==> config.mk <==
export PLATFORM = asap7
export DESIGN_NAME = i2c_bus_monitor
export DESIGN_NICKNAME = d
export VERILOG_FILES = /design/src/rtl/i2c_pkg.sv /design/src/rtl/i2c_glitch_filter.sv /design/src/rtl/i2c_bus_monitor.sv
export SDC_FILE = /design/constraint.sdc
export NUM_CORES = 1
export LEC_CHECK = 0
export BUFFER_PORTS_ARGS = -buffer_cell BUFx3_ASAP7_75t_R
export CAP_MARGIN = 20
export CORE_ASPECT_RATIO = 1.25
export CORE_MARGIN = 1.2
export CORE_UTILIZATION = 44
export CORNER = TC
export CTS_CLUSTER_SIZE = 14
export DETAILED_ROUTE_END_ITERATION = 12
export PLACE_DENSITY_LB_ADDON = 0.3
export SLEW_MARGIN = 30
export SYNTH_ARGS = -nofsm -noshare
export SYNTH_HDL_FRONTEND = slang
export SYNTH_SLANG_ARGS = --single-unit
==> constraint.sdc <==
# times in ps, capacitances in fF
create_clock -name clk -period 589 [get_ports clk]
set_clock_uncertainty 20 [all_clocks]
set_input_delay 88.35 -clock clk [delete_from_list [all_inputs] [get_ports clk]]
set_output_delay 88.35 -clock clk [all_outputs]
set_load 2 [all_outputs]
==> src/rtl/i2c_pkg.sv <==
// Shared constants for the I2C bus monitor: idle level, default timing
// parameters and counter widths sized for the legal parameter ranges.
package i2c_pkg;

  localparam logic I2C_IDLE_LEVEL      = 1'b1;
  localparam int   DEF_FILTER_LEN      = 4;
  localparam int   DEF_IDLE_CYCLES     = 1000;
  localparam int   FILTER_LEN_MAX      = 255;
  localparam int   IDLE_CYCLES_MAX     = 65535;
  localparam int   FILT_CNT_W          = $clog2(FILTER_LEN_MAX + 1);
  localparam int   IDLE_CNT_W          = $clog2(IDLE_CYCLES_MAX + 1);

endpackage

==> src/rtl/i2c_glitch_filter.sv <==
// Single-line glitch filter: the filtered level follows the raw line only after
// FILTER_LEN consecutive differing cycles; edge pulses lag the update by one cycle.
module i2c_glitch_filter
  import i2c_pkg::*;
#(
  parameter int FILTER_LEN = DEF_FILTER_LEN
) (
  input  logic clk,
  input  logic rst,
  input  logic raw_in,
  output logic filt_out,
  output logic rise,
  output logic fall
);

  localparam logic [FILT_CNT_W-1:0] CNT_LAST = FILT_CNT_W'(FILTER_LEN - 1);

  logic [FILT_CNT_W-1:0] r_cnt;
  logic                  r_filt;
  logic                  r_prev;
  logic                  r_rise;
  logic                  r_fall;

  always_ff @(posedge clk or posedge rst) begin
    if (rst) begin
      r_cnt  <= '0;
      r_filt <= I2C_IDLE_LEVEL;
      r_prev <= I2C_IDLE_LEVEL;
      r_rise <= 1'b0;
      r_fall <= 1'b0;
    end else begin
      if (raw_in != r_filt) begin
        if (r_cnt == CNT_LAST) begin
          r_filt <= raw_in;
          r_cnt  <= '0;
        end else begin
          r_cnt <= r_cnt + 1'b1;
        end
      end else begin
        r_cnt <= '0;
      end
      // r_prev holds the level from before the last update, so pulses land one cycle after filt moves
      r_prev <= r_filt;
      r_rise <= r_filt & ~r_prev;
      r_fall <= ~r_filt & r_prev;
    end
  end

  assign filt_out = r_filt;
  assign rise     = r_rise;
  assign fall     = r_fall;

endmodule

==> src/rtl/i2c_bus_monitor.sv <==
// I2C bus monitor: filters SCL/SDA, emits SCL edge and START/STOP pulses,
// and tracks bus-busy with an optional idle timeout.
module i2c_bus_monitor
  import i2c_pkg::*;
#(
  parameter int FILTER_LEN  = DEF_FILTER_LEN,
  parameter int IDLE_CYCLES = DEF_IDLE_CYCLES
) (
  input  logic clk,
  input  logic rst,
  input  logic scl_in,
  input  logic sda_in,
  output logic scl_filt,
  output logic sda_filt,
  output logic scl_rise,
  output logic scl_fall,
  output logic start_det,
  output logic stop_det,
  output logic bus_busy,
  output logic idle_timeout
);

  localparam logic [IDLE_CNT_W-1:0] IDLE_LAST =
    IDLE_CNT_W'((IDLE_CYCLES == 0) ? 0 : IDLE_CYCLES - 1);

  logic w_scl_filt, w_sda_filt;
  logic w_scl_rise, w_scl_fall;
  logic w_sda_rise, w_sda_fall;
  logic w_unused_sda_edges;
  logic w_start, w_stop, w_idle_cond, w_timeout;

  logic                  r_scl_prev;
  logic                  r_sda_prev;
  logic                  r_start;
  logic                  r_stop;
  logic                  r_busy;
  logic                  r_timeout;
  logic [IDLE_CNT_W-1:0] r_idle_cnt;

  i2c_glitch_filter #(.FILTER_LEN(FILTER_LEN)) u_scl_filter (
    .clk      (clk),
    .rst      (rst),
    .raw_in   (scl_in),
    .filt_out (w_scl_filt),
    .rise     (w_scl_rise),
    .fall     (w_scl_fall)
  );

  i2c_glitch_filter #(.FILTER_LEN(FILTER_LEN)) u_sda_filter (
    .clk      (clk),
    .rst      (rst),
    .raw_in   (sda_in),
    .filt_out (w_sda_filt),
    .rise     (w_sda_rise),
    .fall     (w_sda_fall)
  );

  assign w_unused_sda_edges = w_sda_rise | w_sda_fall;

  // SCL must be stable high across the SDA transition; a simultaneous SCL edge disqualifies it
  assign w_start     = r_sda_prev & ~w_sda_filt & r_scl_prev & w_scl_filt;
  assign w_stop      = ~r_sda_prev & w_sda_filt & r_scl_prev & w_scl_filt;
  assign w_idle_cond = w_scl_filt & w_sda_filt & r_busy;
  assign w_timeout   = (IDLE_CYCLES != 0) && w_idle_cond && (r_idle_cnt == IDLE_LAST);

  always_ff @(posedge clk or posedge rst) begin
    if (rst) begin
      r_scl_prev <= I2C_IDLE_LEVEL;
      r_sda_prev <= I2C_IDLE_LEVEL;
      r_start    <= 1'b0;
      r_stop     <= 1'b0;
      r_busy     <= 1'b0;
      r_timeout  <= 1'b0;
      r_idle_cnt <= '0;
    end else begin
      r_scl_prev <= w_scl_filt;
      r_sda_prev <= w_sda_filt;
      r_start    <= w_start;
      r_stop     <= w_stop;
      r_timeout  <= w_timeout;
      if (w_start) begin
        r_busy <= 1'b1;
      end else if (w_stop || w_timeout) begin
        r_busy <= 1'b0;
      end
      if ((IDLE_CYCLES == 0) || !w_idle_cond) begin
        r_idle_cnt <= '0;
      end else if (r_idle_cnt != '1) begin
        r_idle_cnt <= r_idle_cnt + 1'b1;
      end
    end
  end

  assign scl_filt     = w_scl_filt;
  assign sda_filt     = w_sda_filt;
  assign scl_rise     = w_scl_rise;
  assign scl_fall     = w_scl_fall;
  assign start_det    = r_start;
  assign stop_det     = r_stop;
  assign bus_busy     = r_busy;
  assign idle_timeout = r_timeout;

endmodule

==> impl_metrics.ini, run 1 <==
[global_route]
grt-ovfl-total = 0
grt_util_all_layers_pct = 5.05
grt_pass1_vias = 1683
grt_pass1_wl_um = 747
grt_max_degree = 18

[sta]
period_needed_ps = 305
setup_tns_ps = 0
timing.fmax_mhz = 3280
finalCritPeriodShare_pct = 51.7
hold_violations = 0
finalMaxSlewViolations = 0
tightest_slew_ps = 97.5
relSlewSlack_pct = 69.5
setup_viol_count_final = 0
rsz0062_at_grt = false

[cells_and_area]
diodes = 0
fin_nets = 247
drive_gt1_share_pct = 27.0
finalCoreUtilization_pct = 54.1
num-fill-cells = 342
syn2layout_area_growth_pct = 18.8

[drt]
dr_wl_m3_um = 232
routedWlPerCell_um = 1.39
route.detailed.drc = 0
wirelength_um = 432
vias = 1783
wl_m4_um = 20
drtAntennaViolNets = 0
avgViaCountPerCell = 5.75
dr.pass1.iters = 4
m2_length_um = 167
first_iter_violations = 41

[clock_tree]
clock_latency_ps = 55
hold_buffers = 0
cts_buffers = 5
clock_path_buffers = 2
clock_sinks = 42
clk_pin_slew_worst_paths_ps = 36
post-cts-setup-buffer-count = 0
cts_tree = built
cts_resized = 0
root_buffer = BUFx2
htree_levels = 2

[setup_path]
startpoint = r_idle_cnt[0]
rr_startpoint = r_idle_cnt[0]
r2r-end = r_idle_cnt[12]
crit_path_end_kind = register
worstSetupPathType = register to register
reg2reg_depth = 5
cp.arrival_ps = 323
critPathMaxFanout = 10
required_ps = 607
crit_path_start_kind = register
rrSetupSlack_ps = 284

[die]
dieArea_sq_um = 112
io_pins = 12
fp.dieH_um = 11.5
start_util_pct = 45.5
die_w_um = 9.70
core_sq_um = 64.5
std_cell_rows = 33

[placed_design]
portBuffers = 11
finalWeightedCongestion = 0.552
dpl.hpwl_um = 331

[synthesis]
synth_cell_types = 26
synth_area_sq_um = 29.4
ys_warn_count = 1
avgSynthCellArea_sq_um = 0.160
ys_ff_latch = 42
seq_area_frac_synth_pct = 54.2
synthCells = 184

[pwr]
vdd_drop_max_v = 0.00193
pwr-share-seq_pct = 44.3
p_leak_nw = 22.5
pwr-share-clk_pct = 23.2
powerDensity_nw_per_um2 = 6110
power_switching_mw = 0.0769
switching_share_pct = 36.1
p_int_mw = 0.136
p_total_mw = 0.213
combPwrFrac_pct = 32.5

[flow_run]
max-cap-violations = 0

[outcome]
status = completed

[hold_path]
hp-class = input port to asynchronous set/reset pin
## worst max-delay path, stage by stage, from the launching register on
cell and delay [ps]:
DFFASRHQNx1 75, OR3x1 61, OR2x2 44, OR4x1 46
NAND2x1 13, AND3x2 29
## through the flow
stage          setup slack, ps  std cells  instance area [sq um]  hold WS [ps]
2_1_floorplan              299        225                   31.1          42.4
3_3_place_gp               290        300                   33.8          46.5
3_5_place_dp               286        302                   34.0          47.8
4_1_cts                    284        310                   34.9          22.8
5_1_grt                    274        310                   34.9          23.4
6_report                   284        310                   34.9          23.9
## sequential cells by signal, summed over array words and instances (netlist names)
name                   count
u_scl_filter.rise          1
u_scl_filter.filt_out      1
start_det                  1
u_scl_filter.r_cnt         8
stop_det                   1
u_sda_filter.r_cnt         8
u_sda_filter.filt_out      1
u_scl_filter.fall          1
r_idle_cnt                16
r_sda_prev                 1
idle_timeout               1
bus_busy                   1
u_scl_filter.r_prev        1
## how the worst max path moves through the flow
stage	to	slack (ps)
global placement	idle_timeout	290
finish	r_idle_cnt[12]	284
CTS	r_idle_cnt[12]	284
global route	idle_timeout	274
detailed placement	idle_timeout	286
floorplan	r_idle_cnt[12]	299
## routing by layer
layer / share of wire (%) / track usage [%] / vias to the layer above
M7: 0 / 0 / -
M6: 0 / 0 / 0
M5: 2.5 / 1.83 / 0
M4: 4.6 / 1.35 / 15
M3: 54 / 10.7 / 45
M2: 39 / 10.6 / 1026
M1: - / - / 697
## cell usage in the layout, fill, tap and decap left out, drive strengths merged, types with 5 or more instances in the layout
| cell type | netlist | routed |
|---|---|---|
| DFFASRHQN | 42 | 42 |
| TIEHI | 1 | 42 |
| BUF | 3 | 22 |
| NAND2 | 18 | 18 |
| INV | 16 | 16 |
| OR3 | 15 | 15 |
| AND3 | 15 | 15 |
| AND2 | 13 | 13 |
| OR2 | 10 | 10 |
| OR4 | 10 | 10 |
| XOR2 | 7 | 7 |
| AND4 | 7 | 7 |
| OAI21 | 5 | 5 |
## cell type report
type | instances | area (sq um) | area share (%)
clock buffer | 8 | 0.816 | 2.34
tap | 66 | 1.92 | 5.52
inverter | 16 | 0.729 | 2.09
sequential | 42 | 15.9 | 45.7
multi-input combinational | 122 | 12.3 | 35.3
tie | 42 | 1.84 | 5.27
timing repair buffer | 14 | 1.34 | 3.85
## cells by family after synthesis
kind of cell,Yosys count,synth area share [%]
AOI/OAI and AO/OA,18,7.05
xor gates and xnor gates,11,6.01
buffers and inverters,19,3.73
DFF,42,54.2
other,1,0.149
and+or+nand+nor,93,28.8
## cells in the mapped netlist, drive strengths merged
library cell,number,area share (%)
OR2,10,3.0
XOR2,7,3.8
NOR2,4,1.2
OR4,10,3.5
AND4,7,2.4
OA211,3,1.2
AND2,13,3.9
XNOR2,4,2.2
OA21,2,0.70
NAND2,18,5.4
INV,16,2.5
OR3,15,4.5
BUF,3,1.2
AND3,15,4.5
DFFASRHQN,42,54
AOI21,2,0.79
AO21,4,1.2
TIEHI,1,0.15
AOI211,2,1.2
OAI21,5,2.0
AND5,1,0.40
## power groups by stage
stage	logic, mW	registers [mW]	clock network (mW)
3_5_place_dp	0.0699	0.0967	0
2_1_floorplan	0.0542	0.0945	0
6_report	0.0693	0.0944	0.0494
4_1_cts	0.0700	0.0946	0.0503
3_3_place_gp	0.0685	0.0965	0
5_1_grt	0.0730	0.0958	0.0526
(Power assumes the default switching activity.)
==> inputs of run 2 (changes only) <==
==> constraint.sdc (replaced) <==
# times in ps, capacitances in fF
create_clock -name clk -period 280 [get_ports clk]
set_clock_uncertainty 20 [all_clocks]
set_input_delay 42 -clock clk [delete_from_list [all_inputs] [get_ports clk]]
set_output_delay 42 -clock clk [all_outputs]
set_load 2 [all_outputs]
==> run 2 against run 1 <==
Sequential power rose by 92%. Global-route usage rose by 0.075 points. Sequential share of layout area fell by 3.6 points. Register-to-register slack got worse by 280 ps. Final area rose by 8.7%. Setup slack got worse by 280 ps. Core utilization rose by 4.7 points. Routed wire length rose by 4.9%. Critical endpoint is now r_idle_cnt[13].
==> impl_metrics.ini, run 2 (synthesis gave the netlist of run 1 again) <==
[sta]
finalCritPeriodShare_pct = 98.9
relSlewSlack_pct = 50.1
timing.fmax_mhz = 3610
hold_violations = 0
period_needed_ps = 277
tightest_slew_ps = 160
setup_tns_ps = 0
setup_viol_count_final = 0
finalMaxSlewViolations = 0
rsz0062_at_grt = true
timing.hold.ws_ps = 10.8

[pwr]
p_leak_nw = 28.4
powerDensity_nw_per_um2 = 12500
vdd_drop_max_v = 0.00353

[cells_and_area]
syn2layout_area_growth_pct = 29.1
regMostFlops = r_idle_cnt
fin_nets = 281
num-fill-cells = 329
top_regs = r_idle_cnt (16), u_scl_filter.r_cnt (8), u_sda_filter.r_cnt (8)
drive_gt1_share_pct = 37.4
final_cell_mix = DFFASRHQNx1, TIEHIx1, BUFx3
largest_reg_flops = 16
diodes = 0

[setup_path]
r2r-end = r_idle_cnt[13]
rrSetupSlack_ps = 3
required_ps = 303
critPathMaxFanout = 6
slowest_stage = DFFASRHQNx1
worstSetupPathType = register to register
crit_path_start_kind = register
reg2reg_depth = 5
rr_startpoint = r_idle_cnt[6]
cp.arrival_ps = 300
crit_chain = OR4x2, OR2x2, OR3x1, XOR2x2, AND2x2
crit_path_end_kind = register
cp_slowest_stage_delay_ps = 70

[clock_tree]
cts_buffers = 5
cts_tree = built
htree_levels = 2
clock_sinks = 42
root_buffer = BUFx2
clock_path_buffers = 2
clock_latency_ps = 57
clk_pin_slew_worst_paths_ps = 42

[die]
dieArea_sq_um = 112
std_cell_rows = 33
core_sq_um = 64.5
io_pins = 12
start_util_pct = 45.5
die_w_um = 9.70
fp.dieH_um = 11.5

[drt]
wirelength_um = 453
routedWlPerCell_um = 1.32
vias = 1944
route.detailed.drc = 0
dr.pass1.iters = 3
drtAntennaViolNets = 0
avgViaCountPerCell = 5.65
first_iter_violations = 34

[hold_path]
hp-class = input port to asynchronous set/reset pin

[global_route]
grt_pass1_vias = 1848
grt_pass1_wl_um = 778
grt_max_degree = 21
grt-ovfl-total = 0
grt_util_all_layers_pct = 5.13

[placed_design]
finalWeightedCongestion = 0.545
portBuffers = 11
dpl.hpwl_um = 336

[outcome]
status = completed

[flow_run]
max-cap-violations = 0
-- run 2: cell count changes in the layout (fill, tap and decap cells not counted), sizes merged --
cell	previous run	this run
INV	16	18
BUF	22	54
-- run 2: area by class of cell --
type                            count  area [sq um]  area share, %
Tap cell                           66          1.92           5.08
Inverter                           16         0.729           1.92
Clock inverter                      2         0.190          0.500
Clock buffer                        6         0.569           1.50
Tie cell                           42          1.84           4.85
Multi-Input combinational cell    122          12.5           33.1
Timing Repair Buffer               48          4.18           11.0
Sequential cell                    42          15.9           42.0
-- run 2: worst max-delay path, delay by kind of cell (launching register included) --
| kind | cells | cell delay (ps) |
|---|---|---|
| xor gates and xnor gates | 1 | 33 |
| and+or+nand+nor | 4 | 142 |
| DFF | 1 | 70 |
-- run 2: power by group --
| group | switching [mW] | total [mW] | internal, mW |
|---|---|---|---|
| registers | 0.0164 | 0.181 | 0.164 |
| clock network | 0.0617 | 0.0990 | 0.0373 |
| logic | 0.0958 | 0.194 | 0.0985 |
| total | 0.174 | 0.474 | 0.300 |
-- run 2: repair_timing --
action / 4_1_cts / 5_1_grt
pin swaps: 2 / 0
endpoints found under the setup margin: 2 / 4
hold buffers: 5 / 0
hold endpoints to repair: 13 / 0
setup buffers: 0 / 1
resized for setup: 1 / 4
-- run 2: worst max-delay path by stage --
stage / to / depth (start not counted) / startpoint / slack [ps]
final: r_idle_cnt[13] / 5 / r_idle_cnt[6] / 3
after global routing: r_idle_cnt[13] / 5 / r_idle_cnt[6] / -3
after CTS: r_idle_cnt[13] / 5 / r_idle_cnt[9] / -0.2
after detailed placement: r_idle_cnt[3] / 5 / r_idle_cnt[9] / 0.6
after global placement: r_idle_cnt[3] / 5 / r_idle_cnt[9] / 4
after floorplan: r_idle_cnt[12] / 7 / r_idle_cnt[0] / -9
-- run 2: metal layers --
metal  GRT usage (%)  routed length, um
M5              1.58                 10
M6                 0                  0
M7                 0                  0
M3              10.9                250
M2              10.9                172
M4              1.52                 21
-- run 2: per-stage QoR --
stage          worst slack [ps]  cells  area (sq um)  utilization [%]  total power [mW]
2_1_floorplan             -9.33    225          31.1                -             0.313
3_3_place_gp               3.57    330          36.4             56.5             0.378
3_5_place_dp              0.621    330          36.4             56.5             0.379
4_1_cts                  -0.202    343          37.6             58.3             0.476
5_1_grt                   -2.80    344          37.9             58.8             0.490
6_report                   3.08    344          37.9             58.8             0.474
==> inputs of run 3 (changes only) <==
--- a/config.mk
+++ b/config.mk
@@ -9,7 +9,7 @@
 export CAP_MARGIN = 20
 export CORE_ASPECT_RATIO = 1.25
 export CORE_MARGIN = 1.2
-export CORE_UTILIZATION = 44
+export CORE_UTILIZATION = 55
 export CORNER = TC
 export CTS_CLUSTER_SIZE = 14
 export DETAILED_ROUTE_END_ITERATION = 12
@@ -17,4 +17,6 @@
 export SLEW_MARGIN = 30
 export SYNTH_ARGS = -nofsm -noshare
 export SYNTH_HDL_FRONTEND = slang
+export SYNTH_HIERARCHICAL = 1
+export SYNTH_MINIMUM_KEEP_SIZE = 0
 export SYNTH_SLANG_ARGS = --single-unit
==> run 3 against run 2 <==
Sequential share of layout area down 0.66 points. Synthesized area up 7.5%. Non-clock buffer count unchanged. Critical path type unchanged. Critical endpoint is now r_idle_cnt[8].
==> impl_metrics.ini, run 3 <==
[cells_and_area]
largest_reg_flops = 16
final_common_cell = BUFx3
regArea_sq_um = 16.3
diodes = 0
num-fill-cells = 247
drive_gt1_share_pct = 30.8
final_cell_mix = BUFx3, DFFASRHQNx1, TIEHIx1
multi_input_area_sq_um = 13.3
regMostFlops = r_idle_cnt
fin_nets = 298
top_regs = r_idle_cnt (16), u_scl_filter/r_cnt (8), u_sda_filter/r_cnt (8)
finalCoreUtilization_pct = 72.6
syn2layout_area_growth_pct = 24.9

[die]
dieArea_sq_um = 99.7
die_w_um = 9.17
core_sq_um = 54.2
io_pins = 12
start_util_pct = 58.2
std_cell_rows = 30
fp.dieH_um = 10.9

[setup_path]
cp.arrival_ps = 310
crit_path_end_kind = register
crit_path_start_kind = register
worstSetupPathType = register to register
required_ps = 312
critPathMaxFanout = 8

[drt]
avgViaCountPerCell = 6.06
first_iter_violations = 51
drtAntennaViolNets = 0
route.detailed.drc = 0
dr.pass1.iters = 3
vias = 2151
wirelength_um = 529
routedWlPerCell_um = 1.49

[clock_tree]
root_buffer = BUFx2
clock_path_buffers = 2
clk_pin_slew_worst_paths_ps = 40
clock_latency_ps = 56
cts_buffers = 5
clock_sinks = 43
htree_levels = 2
cts_tree = built

[pwr]
pwr-share-clk_pct = 21.2
power_switching_mw = 0.180
p_leak_nw = 29.3
p_total_mw = 0.484
switching_share_pct = 37.2
p_int_mw = 0.304
vdd_drop_max_v = 0.00280
pwr-share-seq_pct = 39.1
combPwrFrac_pct = 39.8
powerDensity_nw_per_um2 = 12300

[sta]
rsz0062_at_grt = true
relSlewSlack_pct = 66.7
hold_violations = 0
timing.fmax_mhz = 3590
period_needed_ps = 278
tightest_slew_ps = 106
finalMaxSlewViolations = 0
finalCritPeriodShare_pct = 99.4
setup_viol_count_final = 0

[global_route]
grt_util_all_layers_pct = 6.67
grt_pass1_wl_um = 885
grt_max_degree = 23
grt-ovfl-total = 0
grt_pass1_vias = 2071

[flow_run]
max-cap-violations = 0

[synthesis]
avgSynthCellArea_sq_um = 0.153
synth_area_sq_um = 31.6
ys_warn_count = 34
synthCells = 206

[outcome]
status = completed

[hold_path]
hp-class = input port to register

[placed_design]
portBuffers = 11
finalWeightedCongestion = 0.565
dpl.hpwl_um = 388
## run 3: cell types whose count changed in the layout (fill, tap and decap cells not counted), moves of 5 or more
cell | previous run | this run
NAND2x1 | 18 | 8
NOR2x1 | 2 | 8
OR5x1 | 0 | 5
OA211x2 | 3 | 9
INVx1 | 14 | 26
## run 3: power groups by stage
stage	Combinational, mW	Clock [mW]	Sequential, mW
after global placement	0.189	0	0.194
after CTS	0.193	0.104	0.189
after global routing	0.203	0.108	0.191
final	0.193	0.103	0.189
after detailed placement	0.191	0	0.194
after floorplan	0.131	0	0.198
## run 3: stage by stage
| step | setup WS (ps) | cells | cell area (sq um) | TNS [ps] | hold slack [ps] |
|---|---|---|---|---|---|
| after global routing | -3.74 | 355 | 39.4 | -7.34 | 4.23 |
| after detailed placement | 4.81 | 338 | 37.8 | 0 | 37.8 |
| after floorplan | -5.60 | 246 | 33.4 | -27.7 | 20.2 |
| after CTS | 0.172 | 351 | 39.0 | 0 | 4.98 |
| final | 1.75 | 355 | 39.4 | 0 | 5.44 |
| after global placement | 7.14 | 338 | 37.8 | 0 | 36.5 |
## run 3: critical path, stage by stage, from the launching register on
cell	delay [ps]
DFFASRHQNx1	68
OR5x1	53
OR5x1	51
BUFx6f	25
AO21x1	22
OA211x2	35
## run 3: final cells by class
type,instances,share of cell area [%]
clock buffer,7,1.81
clock inverter,1,0.222
inverter,26,2.89
multi-input combinational,127,33.8
sequential,43,41.4
tap,60,4.44
tie,43,4.77
timing repair buffer,48,10.7
## run 3: path summary, 6_finish.rpt
check	startpoint	end	slack [ps]	depth (start not counted)
worst max-delay path	r_idle_cnt[11]	r_idle_cnt[8]	2	5
worst min-delay path	sda_in	u_sda_filter/filt_out	5	4
worst max register to register	r_idle_cnt[11]	r_idle_cnt[8]	2	5
worst min register to register	u_scl_filter/r_prev	u_scl_filter/fall	30	1
max in group asynchronous	rst	u_sda_filter/filt_out	163	5
min in group asynchronous	rst	u_scl_filter/r_cnt[7]	18	4
## run 3: routing by layer
| metal | vias to the layer above | global-route usage, % | wire length [um] |
|---|---|---|---|
| M7 | - | 0 | 0 |
| M6 | 0 | 0 | 0 |
| M5 | 0 | 1.86 | 12 |
| M4 | 18 | 1.96 | 38 |
| M3 | 105 | 15.7 | 308 |
| M2 | 1187 | 12.4 | 169 |
| M1 | 841 | - | - |
## run 3: repair_timing
item,in CTS,in global routing
resized for setup,0,0
hold buffers,3,0
endpoints found under the hold margin,43,0
setup endpoints to repair,4,4
pin swaps,0,1
setup buffers,2,4
